### config.mk
export PLATFORM = asap7
export DESIGN_NAME = m3key_cond
export DESIGN_NICKNAME = d
export VERILOG_FILES = /design/src/rtl/m3key_pkg.sv /design/src/rtl/m3key_debounce.sv /design/src/rtl/m3key_cond.sv
export SDC_FILE = /design/constraint.sdc
export NUM_CORES = 1
export LEC_CHECK = 0
export BUFFER_PORTS_ARGS = -buffer_cell BUFx2_ASAP7_75t_R
export CELL_PAD_IN_SITES_DETAIL_PLACEMENT = 2
export CELL_PAD_IN_SITES_GLOBAL_PLACEMENT = 2
export CORE_MARGIN = 0.75
export CORE_UTILIZATION = 47
export CORNER = BC
export CTS_CLUSTER_DIAMETER = 30
export CTS_CLUSTER_SIZE = 24
export DETAILED_ROUTE_END_ITERATION = 8
export MAX_ROUTING_LAYER = M5
export PLACE_DENSITY = 0.87
export SLEW_MARGIN = 15
export SYNTH_ARGS = -nofsm -noshare
export SYNTH_HDL_FRONTEND = slang
export SYNTH_HIERARCHICAL = 1
export SYNTH_MINIMUM_KEEP_SIZE = 0
export SYNTH_SLANG_ARGS = --single-unit
### constraint.sdc
# times in ps, capacitances in fF
create_clock -name clkI -period 550 [get_ports clkI]
set_input_delay 55 -clock clkI [delete_from_list [all_inputs] [get_ports clkI]]
set_output_delay 55 -clock clkI [all_outputs]
set_load 2 [all_outputs]
### src/rtl/m3key_pkg.sv
// Shared definitions for the motor key conditioner: adjust-FSM states,
// keyStateO bit positions and default timing constants.
package m3key_pkg;

  typedef enum logic [1:0] {
    ADJ_IDLE   = 2'd0,
    ADJ_DELAY  = 2'd1,
    ADJ_REPEAT = 2'd2
  } adjState_t;

  localparam int KEY_START   = 0;
  localparam int KEY_STOP    = 1;
  localparam int KEY_INV     = 2;
  localparam int KEY_SPD_INC = 3;
  localparam int KEY_SPD_DEC = 4;
  localparam int KEY_PWR_INC = 5;
  localparam int KEY_PWR_DEC = 6;
  localparam int NUM_KEYS    = 7;

  localparam int DEF_DEBOUNCE_CYC   = 10000;
  localparam int DEF_REPEAT_DELAY   = 500000;
  localparam int DEF_REPEAT_PERIOD  = 100000;
  localparam int DEF_KEY_ACTIVE_LOW = 1;

endpackage

### src/rtl/m3key_debounce.sv
// One key: 2-flop synchronizer, polarity normalization and a counter that
// flips the stable pressed level after DEBOUNCE_CYC consecutive differing samples.
module m3key_debounce
  import m3key_pkg::*;
#(
  parameter int DEBOUNCE_CYC   = DEF_DEBOUNCE_CYC,
  parameter int KEY_ACTIVE_LOW = DEF_KEY_ACTIVE_LOW
) (
  input  logic clkI,
  input  logic rstI,
  input  logic rawI,
  output logic stableO
);

  localparam int CNT_W = $clog2(DEBOUNCE_CYC + 1);
  localparam logic RELEASED_RAW = (KEY_ACTIVE_LOW != 0);
  localparam logic [CNT_W-1:0] CNT_LAST = CNT_W'(DEBOUNCE_CYC - 1);

  logic syncA, syncB, pressed;
  logic [CNT_W-1:0] cnt;

  assign pressed = syncB ^ RELEASED_RAW;

  // Reset loads the released level everywhere so no edge appears on release.
  always_ff @(posedge clkI) begin
    if (rstI) begin
      syncA   <= RELEASED_RAW;
      syncB   <= RELEASED_RAW;
      stableO <= 1'b0;
      cnt     <= '0;
    end else begin
      syncA <= rawI;
      syncB <= syncA;
      if (pressed != stableO) begin
        if (cnt == CNT_LAST) begin
          stableO <= ~stableO;
          cnt     <= '0;
        end else begin
          cnt <= cnt + 1'b1;
        end
      end else begin
        cnt <= '0;
      end
    end
  end

endmodule

### src/rtl/m3key_cond.sv
// Key conditioner for the motor controller: debounces seven keys and turns
// them into start/toggle pulses, a force-stop level and auto-repeat adjust pulses.
module m3key_cond
  import m3key_pkg::*;
#(
  parameter int DEBOUNCE_CYC   = DEF_DEBOUNCE_CYC,
  parameter int REPEAT_DELAY   = DEF_REPEAT_DELAY,
  parameter int REPEAT_PERIOD  = DEF_REPEAT_PERIOD,
  parameter int KEY_ACTIVE_LOW = DEF_KEY_ACTIVE_LOW
) (
  input  logic                clkI,
  input  logic                rstI,
  input  logic                startKeyI,
  input  logic                stopKeyI,
  input  logic                invKeyI,
  input  logic                spdIncKeyI,
  input  logic                spdDecKeyI,
  input  logic                pwrIncKeyI,
  input  logic                pwrDecKeyI,
  output logic                m3startO,
  output logic                m3forceStopO,
  output logic                m3invRotateO,
  output logic                m3speedINCo,
  output logic                m3speedDECo,
  output logic                m3powerINCo,
  output logic                m3powerDECo,
  output logic [NUM_KEYS-1:0] keyStateO
);

  localparam int CNT_MAX = (REPEAT_DELAY > REPEAT_PERIOD) ? REPEAT_DELAY : REPEAT_PERIOD;
  localparam int CNT_W   = $clog2(CNT_MAX + 1);
  localparam logic [CNT_W-1:0] DELAY_LAST  = CNT_W'(REPEAT_DELAY - 1);
  localparam logic [CNT_W-1:0] PERIOD_LAST = CNT_W'(REPEAT_PERIOD - 1);
  localparam logic [CNT_W-1:0] CNT_SAT     = CNT_W'(CNT_MAX);

  logic [NUM_KEYS-1:0] rawKeys, keyState;
  logic [3:0] adjPulse;
  logic startPrev, invPrev, stopHeld;

  assign rawKeys  = {pwrDecKeyI, pwrIncKeyI, spdDecKeyI, spdIncKeyI, invKeyI, stopKeyI, startKeyI};
  assign stopHeld = keyState[KEY_STOP];
  assign keyStateO = keyState;

  for (genvar k = 0; k < NUM_KEYS; k++) begin : gDeb
    m3key_debounce #(
      .DEBOUNCE_CYC  (DEBOUNCE_CYC),
      .KEY_ACTIVE_LOW(KEY_ACTIVE_LOW)
    ) uDeb (
      .clkI   (clkI),
      .rstI   (rstI),
      .rawI   (rawKeys[k]),
      .stableO(keyState[k])
    );
  end

  // Edges are taken against the live stop level, so a start edge that lands
  // together with the stop rising edge is also swallowed.
  always_ff @(posedge clkI) begin
    if (rstI) begin
      startPrev    <= 1'b0;
      invPrev      <= 1'b0;
      m3startO     <= 1'b0;
      m3forceStopO <= 1'b0;
      m3invRotateO <= 1'b0;
    end else begin
      startPrev    <= keyState[KEY_START];
      invPrev      <= keyState[KEY_INV];
      m3startO     <= keyState[KEY_START] & ~startPrev & ~stopHeld;
      m3forceStopO <= stopHeld;
      if (keyState[KEY_INV] & ~invPrev & ~stopHeld) m3invRotateO <= ~m3invRotateO;
    end
  end

  // Adjust keys 0..3 = spdInc, spdDec, pwrInc, pwrDec; partner is index ^ 1.
  for (genvar a = 0; a < 4; a++) begin : gAdj
    localparam int SELF    = KEY_SPD_INC + a;
    localparam int PARTNER = KEY_SPD_INC + (a ^ 1);

    adjState_t state, stateNext;
    logic [CNT_W-1:0] cnt, cntNext;
    logic allowed, pulse, pulseNext;

    assign allowed = keyState[SELF] & ~keyState[PARTNER] & ~stopHeld;

    always_ff @(posedge clkI) begin
      if (rstI) begin
        state <= ADJ_IDLE;
        cnt   <= '0;
        pulse <= 1'b0;
      end else begin
        state <= stateNext;
        cnt   <= cntNext;
        pulse <= pulseNext;
      end
    end

    always_comb begin
      stateNext = state;
      cntNext   = (cnt == CNT_SAT) ? cnt : cnt + 1'b1;
      if (!allowed) begin
        stateNext = ADJ_IDLE;
        cntNext   = '0;
      end else begin
        case (state)
          ADJ_IDLE: begin
            stateNext = ADJ_DELAY;
            cntNext   = '0;
          end
          ADJ_DELAY: begin
            if (cnt == DELAY_LAST) begin
              stateNext = ADJ_REPEAT;
              cntNext   = '0;
            end
          end
          ADJ_REPEAT: begin
            if (cnt == PERIOD_LAST) cntNext = '0;
          end
          default: begin
            stateNext = ADJ_IDLE;
            cntNext   = '0;
          end
        endcase
      end
    end

    always_comb begin
      pulseNext = 1'b0;
      if (allowed) begin
        case (state)
          ADJ_IDLE:   pulseNext = 1'b1;
          ADJ_DELAY:  pulseNext = (cnt == DELAY_LAST);
          ADJ_REPEAT: pulseNext = (cnt == PERIOD_LAST);
          default:    pulseNext = 1'b0;
        endcase
      end
    end

    assign adjPulse[a] = pulse;
  end

  assign m3speedINCo = adjPulse[0];
  assign m3speedDECo = adjPulse[1];
  assign m3powerINCo = adjPulse[2];
  assign m3powerDECo = adjPulse[3];

endmodule

== Word-level counts from Yosys, hierarchy flattened ==
Index checks and enable logic that the tools add are counted.

* Flip-flop bits (word level): 212
* Input bits: 9
* Output and inout port bits: 14
* Word-level logic and storage cells: 192

* Add/subtract/negate cells: 11
* Equal/unequal tests: 38
* Muxes and demuxes: 28
* Bitwise logic cells: 44
* Reduce and logical (&&, ||, !) cells: 26

{| class="wikitable"
|+ Operators by type and width
! cell !! count
|-
| $mux W19 || 12
|-
| $eq A19 B19 Y1 const B || 8
|-
| $pmux W19 S2 || 4
|-
| $add A14 B1 Y14 const B || 7
|-
| $eq A14 B14 Y1 const B || 7
|-
| $add A19 B1 Y19 const B || 4
|-
| $eq A19 B17 Y1 const B || 4
|-
| $not A1 Y1 || 32
|-
| $pmux W2 S3 || 4
|-
| $reduce_and A2 Y1 || 11
|-
| $reduce_or A3 Y1 || 7
|-
| $and A1 B1 Y1 || 12
|-
| $pmux W1 S3 || 4
|-
| $eq A2 B1 Y1 const B || 4
|-
| $eq A2 B2 Y1 const B || 4
|-
| $logic_not A2 Y1 || 4
|-
| $mux W2 || 4
|-
| $ne A2 B2 Y1 const B || 4
|-
| $reduce_or A2 Y1 || 4
|-
| $ne A1 B1 Y1 || 7
|}

== Depth between registers and ports, before layout ==
Gate-level depths: netlist of the first run.

* Depth after elaboration: 5
* Depth in mapped cells: 8
* Depth with buffers taken out: 6

== Modules after synthesis ==
The synthesis of the first run kept the hierarchy.

{| class="wikitable"
|+ Modules (own cells, without submodules)
! module !! times used !! cells an instance !! area each (um^2) !! seq. area each (um^2)
|-
| m3key_debounce at gDeb[0].uDeb ... || 6 || 71 || 10.731 || 4.957
|-
| m3key_cond || 1 || 476 || 63.204 || 27.119
|-
| m3key_debounce at gDeb[6].uDeb || 1 || 74 || 10.804 || 4.957
|}

== Least setup slack after synthesis of the first run ==
No wires, ideal clock.

* Kind: reg2reg
* Start: register gAdj[0].cnt[1]
* End: register gAdj[0].cnt[14]
* Library setup time: 5.2 ps
* Arrival time: 239.7 ps
* Data required time: 544.8 ps
* Setup slack: 305.0 ps
* Stages on the path, launching flop included: 9
* Path buffers: 3
* Clock period less this slack: 245.0 ps
* Path through: DFFHQNx1 > OR5x1 > BUFx6f > OR5x1 > OR5x1 > AO32x1 > BUFx6f > BUFx12f > AND2x4

* Word-level cells in the longest chain between the ends: 4
* Elaborated cells between the ends (all ways): 8
* Classes of those cells: 1 x add/sub; 3 x eq/ne; 4 x mux

{| class="wikitable"
|+ RTL lines
! element !! line !! source
|-
| start: declaration || m3key_cond.sv:80 || <nowiki>logic [CNT_W-1:0] cnt, cntNext;</nowiki>
|-
| start signal: assignment || m3key_cond.sv:92 || <nowiki>cnt <= cntNext;</nowiki>
|-
| $add A19 B1 Y19 / $eq A19 B19 Y1 (equally long branches) || m3key_cond.sv:99 || <nowiki>cntNext = (cnt == CNT_SAT) ? cnt : cnt + 1'b1;</nowiki>
|-
| $mux W19 || m3key_cond.sv:99 ||
|-
| $mux W19 (on tied branches) || m3key_cond.sv:116, m3key_cond.sv:110 ||
|-
| $pmux W19 S2 (*) || m3key_cond.sv:104 || <nowiki>case (state)</nowiki>
|}

Mark *: on every way between the ends. The rest lies on a longest branch, timed or not.
A chain may end at the register's enable or synchronous reset.

== Worst setup path after layout of the first run ==
Ends and elaborated chain as after synthesis.

==> metrics.txt, run 1 <==
layout overhead on the synthesized area 3.224%; share of layout cells above drive strength 1 25.89%; status complete, no violations; most common cell in the synthesized netlist DFFHQNx1; Post-Syn Area 138.4 um2; final period utilization 52.16%; Worst path max stage delay 66 ps; Total Wirelength 2195 um; worst r2r src gAdj[0].cnt[1]$_SDFF_PP0_; Most common cell on crit path OR5x1; share of the synthesized area in the top cell type 44.67%; PwrDens 6054 nW/um2; Worst slew margin 57.75%; grt M2 use 17.90%; Worst-path clk slew 20 ps; CP max FO 19; max frequency 3486 MHz; clock sink count 212; Seq cells post-synth 212; worst reg2reg endpoint gAdj[0].cnt[14]$_SDFF_PP0_; Comb pwr share 1.6%; Setup WS pre-CTS 256.1 ps; Post-Syn Nets 985; max-cap violations 0; M2 Wirelength 963 um; routed wl M4 64 um; Initial Utilization 47.53%; Residual DRC 0; Synth area leader DFFHQNx1; Die ar. 348.2 um2; leading register cell type out of synthesis DFFHQNx1; RePlAce Congestion 0.5529; crit end category flop; Die Span Y 18.66 um; final hold violation count 0; antenna cell count 0; largest net degree at the start of global routing 29; # resized after CTS 0; switching share of power 21.06%; final worst slack 263.1 ps; Slew @ Worst Pin 135.2 ps; WL M3 1135 um; Final Slew Violations 0; Post-synth top cells 212 x DFFHQNx1, 99 x NAND2x1, 93 x AND3x1, 68 x OR3x1, 66 x INVx1; M3 GRT Util 16.98%; sequential power share 67.2%; vias in the first global route 8291; final hold slack 14.31 ps; r2r worst-path depth 5; WP data arrival 353 ps; minimum clock period 286.9 ps; routed vias 8059; TritonCTS clock tree done; CP Launch Type flop; Antenna Nets Post-Route 0; WP data required 616 ps; FFs w/ async S/R, synth 0%; gr busiest metal M2; RSZ-0062 raised after global routing no; DRT Pass-1 Iters 3; final non-filler cell total 1111; Final Setup Violations 0; DRT iter0 DRCs 173; sequence of cells on the critical path OR5x1 > OR5x1 > OR5x1 > AO32x1 > AND2x4; Distinct cells, synth 37; # H-tree levels 1; Via density 7.254; GR Overflow Total 0; Final nets 994; CTS Root Buffer Type BUFx4; VDD IR max 2.288 mV; cts bufs inserted 12; internal power 0.6826 mW; Rows 63; Core ar. 291.2 um2; Switch Pwr 0.1821 mW; global-route wire length before repair 3703 um; setup TNS 0 ps; DIE WIDTH 18.66 um; HPWL Detailed 1548 um; Clock Power Share 31.2%; Crit Path Class flop to flop; Placed Instances 1090; r2r setup slk 263 ps; Seq/Total Area, Yosys 44.67%; largest cells by area after synthesis DFFHQNx1 45%, NAND2x1 6.3%, AND3x1 5.9%, XOR2x2 5.6%, OR3x1 4.3%; critical path's slowest cell AO32x1; drt wl/cell 1.976 um; routing usage on M4 1.284%; Clock Latency Late Sink 67 ps; CTS max path bufs 3; gr usage total 10.05%; port bufs 22; Worst Setup SP gAdj[0].cnt[1]$_SDFF_PP0_; worst setup path endpoint gAdj[0].cnt[14]$_SDFF_PP0_; Hold WC Path Type input pin to flop; Post-Synthesis Cells 976; synth warn 39; io pins 23; clock skew after layout 5.063 ps; Lkg Pwr 88.18 nW; Mean Syn Cell Area 0.1418 um2
-- state kept, by name, indices dropped and copies added (netlist names) --
signal,cells
m3speedINCo,1
m3startO,1
gDeb.uDeb/stableO,7
m3powerDECo,1
m3forceStopO,1
gAdj.state,8
m3invRotateO,1
gDeb.uDeb/syncB,7
m3speedDECo,1
startPrev,1
m3powerINCo,1
gDeb.uDeb/cnt,98
invPrev,1
gAdj.cnt,76
gDeb.uDeb/syncA,7
-- final cells by class --
type | count | area, um2
inverter | 66 | 2.887
fill | 1808 | 148.3
timing repair buffer | 29 | 2.114
clock inverter | 1 | 0.07290
clock buffer | 13 | 2.056
tap | 126 | 3.674
multi-input combinational | 664 | 70.23
sequential | 212 | 61.82
-- worst min path at each step --
stage                                   from                       endpoint  slack [ps]  cells past startpoint
3_5_place_dp   gDeb[3].uDeb/syncA$_SDFF_PP1_  gDeb[3].uDeb/syncB$_SDFF_PP1_          31                      1
4_1_cts                           pwrIncKeyI  gDeb[5].uDeb/syncA$_SDFF_PP1_        0.09                      2
5_1_grt                           spdDecKeyI  gDeb[4].uDeb/syncA$_SDFF_PP1_          10                      3
3_3_place_gp   gDeb[3].uDeb/syncA$_SDFF_PP1_  gDeb[3].uDeb/syncB$_SDFF_PP1_          31                      1
6_report                          pwrIncKeyI  gDeb[5].uDeb/syncA$_SDFF_PP1_          14                      3
2_1_floorplan  gDeb[0].uDeb/syncA$_SDFF_PP1_  gDeb[0].uDeb/syncB$_SDFF_PP1_          30                      1
-- power groups by stage --
| stage | sequential (mW) | clock [mW] | combinational, mW |
|---|---|---|---|
| after detailed placement | 0.604 | 0 | 0.0128 |
| after global placement | 0.604 | 0 | 0.0125 |
| after CTS | 0.581 | 0.278 | 0.0134 |
| after global routing | 0.580 | 0.291 | 0.0146 |
| after floorplan | 0.604 | 0 | 0.0103 |
| final | 0.581 | 0.270 | 0.0138 |
-- kinds of logic after synthesis --
group,after synthesis,synth area share (%)
buffers and inverters,100,4.583
AND/OR/NAND/NOR,517,36.48
AO/OA/AOI/OAI,90,7.659
flip-flops,212,44.67
XOR/XNOR,57,6.606
-- stage by stage --
stage / total power, mW / util, % / area (um2)
floorplan: 0.6143 / - / 138.4
global placement: 0.6167 / 48.15 / 140.2
detailed placement: 0.6170 / 48.15 / 140.2
CTS: 0.8728 / 48.99 / 142.6
global route: 0.8859 / 49.06 / 142.9
finish: 0.8648 / 49.06 / 142.9
-- placed cells by master, fill, tap and decap left out, drive strengths merged, types with 34 or more instances in the layout --
cell type and n:
OR4 47, INV 67, AND3 129, DFFHQN 212, OAI21 46, BUF 42, AND4 34, OR3 73
AND2 55, XOR2 48, NAND2 99
-- per-layer routing --
layer	part of all wire [%]	vias to the layer above
M3	52	113
M6	0	0
M7	0	-
M2	44	4523
M5	1.4	0
M1	-	3400
M4	2.9	23
-- critical path: cells and delay by family (launching register included) --
| kind | cells | cell delay [ps] |
|---|---|---|
| simple gates | 4 | 166 |
| compound gates | 1 | 66 |
| flops | 1 | 50 |
-- repair_timing --
item                                   in CTS  in global routing
endpoints found under the hold margin       4                  3
setup buffers                               0                  0
hold buffers                                4                  3
Power figures use the tool's default switching activity.
==> run 2, diff against run 1 <==
CORE_UTILIZATION = 43   (was 47)
PLACE_DENSITY = 0.81   (was 0.87)
clock period = 284 ps   (was 550 ps; I/O delays follow)
==> metrics.txt, run 2 (synthesis gave the netlist of run 1 again) <==
Largest delay share family, worst path simple AND/OR/NAND/NOR gates (unchanged); Antenna Nets Post-Route 0 (unchanged); gr usage total 8.998% (was 10.05%); clock sink count 212 (unchanged); DRT Pass-1 Iters 3 (unchanged); Crit Path Class flop to flop (unchanged); CTS max path bufs 3 (unchanged); Worst path max stage delay 56 ps (was 66 ps); status complete, no violations (unchanged); most common cell after layout, fill and taps aside DFFHQNx1 (unchanged); Final Slew Violations 0 (unchanged); cts bufs inserted 12 (unchanged); Clock Power Share 31.5% (was 31.2%); global-route wire length before repair 3697 um (was 3703 um); routed vias 8087 (was 8059); Comb pwr share 1.9% (was 1.6%); CTS hold repair buffers 21 (was 4); drt wl/cell 1.917 um (was 1.976 um); final hold violation count 0 (unchanged); Clock Latency Late Sink 69 ps (was 67 ps); Worst slew margin 67.32% (was 57.75%); max-cap violations 0 (unchanged); sequence of cells on the critical path OR5x1 > OR5x1 > OR5x1 > XNOR2x2 > AND3x1 (was OR5x1 > OR5x1 > OR5x1 > AO32x1 > AND2x4); critical path's slowest cell OR5x1 (was AO32x1); vias in the first global route 8222 (was 8291); CTS Root Buffer Type BUFx4 (unchanged); final period utilization 85.86% (was 52.16%); WP buf/inv 0 (unchanged); WP data required 343 ps (was 616 ps); switching share of power 21.46% (was 21.06%); share of layout cells above drive strength 1 27.94% (was 25.89%); Via density 7.063 (was 7.254); GR Overflow Total 0 (unchanged); Top reg by flops gDeb.uDeb/cnt (unchanged); Switch Pwr 0.3624 mW (was 0.1821 mW); Final Setup Violations 0 (unchanged); DRT iter0 DRCs 172 (was 173); Lkg Pwr 90.48 nW (was 88.18 nW); internal power 1.326 mW (was 0.6826 mW); Total Wirelength 2195 um (unchanged); commonest cells after routing, fill and taps aside 212 x DFFHQNx1, 99 x NAND2x1, 93 x AND3x1 (unchanged); RSZ-0062 raised after global routing no (unchanged); setup TNS 0 ps (unchanged); Post-Layout Inst Area 145.3 um2 (was 142.9 um2); DIE WIDTH 19.44 um (was 18.66 um); WP data arrival 302 ps (was 353 ps); Worst-path clk slew 21 ps (was 20 ps); fin util 45.47% (was 49.06%); setup bufs post-CTS 0 (unchanged); minimum clock period 243.8 ps (was 286.9 ps); max reg flops 98 (unchanged); Die ar. 377.9 um2 (was 348.2 um2); Hold WC Path Type input pin to flop (unchanged); antenna cell count 0 (unchanged); VDD IR max 4.195 mV (was 2.288 mV); Residual DRC 0 (unchanged); HPWL Detailed 1534 um (was 1548 um); layout overhead on the synthesized area 4.973% (was 3.224%); PwrDens 11620 nW/um2 (was 6054 nW/um2); # resized after CTS 0 (unchanged); area post-placement 141.6 um2 (was 140.2 um2); max frequency 4101 MHz (was 3486 MHz); Initial Utilization 43.32% (was 47.53%); Most common cell on crit path OR5x1 (unchanged); Slew @ Worst Pin 104.6 ps (was 135.2 ps); TritonCTS clock tree done (unchanged); Final nets 1022 (was 994); final hold slack 9.391 ps (was 14.31 ps); crit end category flop (unchanged); port bufs 22 (unchanged); Core ar. 319.5 um2 (was 291.2 um2); sequential power share 66.6% (was 67.2%); clock skew after layout 6.702 ps (was 5.063 ps); Rows 66 (was 63); CP Launch Type flop (unchanged); largest registers gDeb.uDeb/cnt (98), gAdj.cnt (76), gAdj.state (8) (unchanged); Die Span Y 19.44 um (was 18.66 um); CP max FO 8 (was 19); RePlAce Congestion 0.5485 (was 0.5529); largest net degree at the start of global routing 28 (was 29); # H-tree levels 1 (unchanged); io pins 23 (unchanged)
## run 2: cell count changes in the layout (fill, tap and decap cells not counted), sizes merged
cell / previous run / this run
BUF: 42 / 70
## run 2: power groups by stage
stage / Sequential [mW] / Combinational (mW) / Clock [mW]
final: 1.12 / 0.0326 / 0.531
after floorplan: 1.17 / 0.0198 / 0
after global placement: 1.17 / 0.0259 / 0
after CTS: 1.13 / 0.0325 / 0.545
after detailed placement: 1.17 / 0.0263 / 0
after global routing: 1.12 / 0.0342 / 0.572
## run 2: metrics by stage
stage / instances / setup slack, ps / total power [mW]
after CTS: 1145 / 41.67 / 1.702
after floorplan: 976 / 39.04 / 1.190
final: 1145 / 40.16 / 1.688
after global routing: 1145 / 35.41 / 1.731
after global placement: 1110 / 40.08 / 1.196
after detailed placement: 1110 / 38.03 / 1.196
## run 2: layout make-up
type	count	area, um2
Sequential cell	212	61.82
Timing Repair Buffer	57	4.359
Multi-Input combinational cell	664	70.23
Clock inverter	1	0.07290
Tap cell	132	3.849
Fill cell	1915	174.2
Inverter	66	2.887
Clock buffer	13	2.056
## run 2: worst min-delay path, stage by stage
cell,delay (ps)
BUFx2,11
BUFx2,12
BUFx2,12
OR2x2,15
BUFx2,12
## run 2: final timing paths
check,start,end,slack (ps),cells past startpoint
max,gAdj[2].cnt[3]$_SDFF_PP0_,gAdj[2].cnt[13]$_SDFF_PP0_,40,5
min,startKeyI,gDeb[0].uDeb/syncA$_SDFF_PP1_,9,5
max reg2reg,gAdj[2].cnt[3]$_SDFF_PP0_,gAdj[2].cnt[13]$_SDFF_PP0_,40,5
min reg2reg,gDeb[6].uDeb/syncA$_SDFF_PP1_,gDeb[6].uDeb/syncB$_SDFF_PP1_,29,1
## run 2: routing by layer
metal	wire [um]	track usage, %	share of wire (%)
M3	1077	14.47	49
M6	0	-	0
M5	28	1.015	1.3
M7	0	-	0
M4	82	1.280	3.7
M2	1007	16.64	46
==> run 3, diff against run 2 <==
ABC_AREA = 1   (was default)
PLACE_DENSITY = 0.8   (was 0.81)
==> metrics.txt, run 3 <==
worst reg2reg endpoint gAdj[0].cnt[0]$_SDFF_PP0_ (was gAdj[2].cnt[13]$_SDFF_PP0_); Total Wirelength 2746 um (was 2195 um); Final Setup Violations 0 (unchanged); routed vias 9778 (was 8087); VDD IR max 3.186 mV (was 4.195 mV); # H-tree levels 1 (unchanged); Final nets 1383 (was 1022); layout overhead on the synthesized area 3.569% (was 4.973%); leading register cell type out of synthesis DFFHQNx1 (unchanged); Most common cell on crit path NOR2x1 (was OR5x1); Rows 75 (was 66); Die Span Y 21.85 um (was 19.44 um); DIE WIDTH 21.85 um (was 19.44 um); share of layout cells above drive strength 1 22.20% (was 27.94%); commonest cells after routing, fill and taps aside 234 x NOR2x1, 212 x DFFHQNx1, 155 x INVx1 (was 212 x DFFHQNx1, 99 x NAND2x1, 93 x AND3x1); grt M2 use 16.73% (was 16.64%); fin util 44.87% (was 45.47%); area post-placement 180.6 um2 (was 141.6 um2); most common cell after layout, fill and taps aside NOR2x1 (was DFFHQNx1); Final Slew Violations 0 (unchanged); largest cells by area after synthesis DFFHQNx1 35%, NOR2x1 11%, NAND2x1 7.2%, NOR3x1 6.9%, XOR2x2 5.4% (was DFFHQNx1 45%, NAND2x1 6.3%, AND3x1 5.9%, XOR2x2 5.6%, OR3x1 4.3%); Slew @ Worst Pin 204.4 ps (was 104.6 ps); RSZ-0062 raised after global routing no (unchanged); Core ar. 411.2 um2 (was 319.5 um2); Die ar. 477.6 um2 (was 377.9 um2); sequence of cells on the critical path INVx2 > NOR2x1 > AND4x1 > AOI21x1 > OAI21x1 > NOR2x1 (was OR5x1 > OR5x1 > OR5x1 > XNOR2x2 > AND3x1); global-route wire length before repair 4708 um (was 3697 um); HPWL Detailed 2110 um (was 1534 um); Top reg by flops gDeb.uDeb/cnt (unchanged); PwrDens 9165 nW/um2 (was 11620 nW/um2); FFs w/ async S/R, synth 0% (unchanged); WL M3 1404 um (was 1077 um); Hold Path Stages 5 (unchanged); Clock Latency Late Sink 68 ps (was 69 ps); Post-synth top cells 234 x NOR2x1, 212 x DFFHQNx1, 155 x INVx1, 147 x NAND2x1, 77 x NOR3x1 (was 212 x DFFHQNx1, 99 x NAND2x1, 93 x AND3x1, 68 x OR3x1, 66 x INVx1); Initial Utilization 43.33% (was 43.32%); max-cap violations 0 (unchanged); Distinct cells, synth 34 (was 37); total power draw 1.691 mW (was 1.688 mW); gr busiest metal M2 (unchanged); cts bufs inserted 12 (unchanged); gr usage total 9.308% (was 8.998%); final period utilization 86.51% (was 85.86%); largest net degree at the start of global routing 25 (was 28); minimum clock period 245.7 ps (was 243.8 ps); status complete, no violations (unchanged); final hold violation count 0 (unchanged); max frequency 4070 MHz (was 4101 MHz); worst r2r src gAdj[0].cnt[14]$_SDFF_PP0_ (was gAdj[2].cnt[3]$_SDFF_PP0_); r2r worst-path depth 6 (was 5); Residual DRC 0 (unchanged); synth warn 39 (unchanged); CTS Root Buffer Type BUFx4 (unchanged); Post-Syn Nets 1345 (was 985); clock skew after layout 4.989 ps (was 6.702 ps); TritonCTS clock tree done (unchanged); CTS max path bufs 3 (unchanged); clock sink count 212 (unchanged); WP data required 345 ps (was 343 ps); largest registers gDeb.uDeb/cnt (98), gAdj.cnt (76), gAdj.state (8) (unchanged); vias in the first global route 10.30k (was 8222); share of the synthesized area in the top cell type 34.70% (was 44.67%); port bufs 22 (unchanged); Post-Synthesis Cells 1336 (was 976); DRT iter0 DRCs 198 (was 172); setup bufs post-CTS 0 (unchanged); Lkg Pwr 103.1 nW (was 90.48 nW); CP Launch Type flop (unchanged); antenna cell count 0 (unchanged); Via density 6.416 (was 7.063); routed wl M4 76 um (was 82 um); WP data arrival 307 ps (was 302 ps); r2r setup slk 38 ps (was 40 ps); Post-Syn Area 178.1 um2 (was 138.4 um2); M2 Wirelength 1220 um (was 1007 um); Hold Path Sink gDeb[2].uDeb/syncA$_SDFF_PP1_ (was gDeb[0].uDeb/syncA$_SDFF_PP1_); Worst slew margin 36.14% (was 67.32%); Seq cells post-synth 212 (unchanged); io pins 23 (unchanged); Crit Path Class flop to flop (unchanged); crit end category flop (unchanged); hold wc startpoint invKeyI (was startKeyI); M3 GRT Util 15.57% (was 14.47%); most common cell in the synthesized netlist NOR2x1 (was DFFHQNx1); critical path's slowest cell OAI21x1 (was OR5x1); drt wl/cell 1.802 um (was 1.917 um); Mean Syn Cell Area 0.1333 um2 (was 0.1418 um2); Synth area leader DFFHQNx1 (unchanged); DRT Pass-1 Iters 2 (was 3); Worst path max stage delay 90 ps (was 56 ps); GR Overflow Total 0 (unchanged); Worst-path clk slew 21 ps (about the same); Post-Layout Inst Area 184.5 um2 (was 145.3 um2); Hold WC Path Type input pin to flop (unchanged); RePlAce Congestion 0.5957 (was 0.5485); max reg flops 98 (unchanged); Seq/Total Area, Yosys 34.70% (was 44.67%); Antenna Nets Post-Route 0 (unchanged); routing usage on M4 1.109% (was 1.280%); setup TNS 0 ps (unchanged); CP max FO 17 (was 8)
## run 3: cell types whose count changed after synthesis, sizes merged, moves of 43 or more
cell / before / now
NAND2: 99 / 166
AND3: 129 / 34
NOR2: 23 / 289
AOI21: 3 / 61
OR3: 73 / 8
INV: 66 / 162
OR4: 47 / 4
NAND3: 2 / 57
NOR3: 2 / 80
## run 3: logic make-up after synthesis
kind of cell | share of synthesized area [%]
and+or+nand+nor | 43.81
DFF | 34.70
xor gates and xnor gates | 6.302
AOI/OAI and AO/OA | 8.995
buffers and inverters | 6.188
## run 3: metrics by stage
stage | worst slack [ps] | hold slack [ps] | instances
3_5_place_dp | 36.43 | 30.95 | 1486
4_1_cts | 37.09 | 5.602 | 1524
6_report | 38.32 | 9.307 | 1524
5_1_grt | 26.91 | 6.341 | 1524
2_1_floorplan | 77.18 | 30.38 | 1336
3_3_place_gp | 38.73 | 30.47 | 1486
## run 3: worst max-delay path by stage
stage | start | end | slack [ps] | depth (start not counted)
final | gAdj[0].cnt[14]$_SDFF_PP0_ | gAdj[0].cnt[0]$_SDFF_PP0_ | 38 | 6
after global routing | gAdj[0].cnt[2]$_SDFF_PP0_ | gAdj[0].cnt[0]$_SDFF_PP0_ | 27 | 6
after CTS | gAdj[0].cnt[14]$_SDFF_PP0_ | gAdj[0].cnt[0]$_SDFF_PP0_ | 37 | 6
after detailed placement | gAdj[0].cnt[14]$_SDFF_PP0_ | gAdj[0].cnt[0]$_SDFF_PP0_ | 36 | 6
after global placement | gAdj[0].cnt[14]$_SDFF_PP0_ | gAdj[0].cnt[0]$_SDFF_PP0_ | 39 | 6
after floorplan | gDeb[4].uDeb/stableO$_SDFFE_PP0P_ | gAdj[1].cnt[11]$_SDFF_PP0_ | 77 | 10
## run 3: power by group
group          leakage, nW  internal, mW  switching [mW]
clock network         1.80         0.189           0.344
logic                 66.7        0.0138          0.0190
registers             34.6          1.12         0.00473
## run 3: worst max-delay path: cells and delay by family (launching register included)
family          cells  cell delay [ps]
compound gates      2              104
simple gates        3               71
flops               1               49
buf+inv             1               11
## run 3: repair_timing
item	CTS	global route
hold buffers	24	0
hold endpoints to repair	14	0
gates resized for setup	0	0
## run 3: per-layer routing
layer | vias to the layer above | share of wire (%)
M7 | - | 0
M6 | 0 | 0
M5 | 0 | 1.6
M4 | 28 | 2.8
M3 | 112 | 51
M2 | 5388 | 44
M1 | 4250 | -
## run 3: cell type report
cell class,count,area [um2]
fillers,2534,226.7
inverters,162,7.203
clock buffers,13,2.056
clock inverters,1,0.07290
multi-input cells,937,105.3
repair buffers,49,3.674
well taps,150,4.374
flip-flops and latches,212,61.82
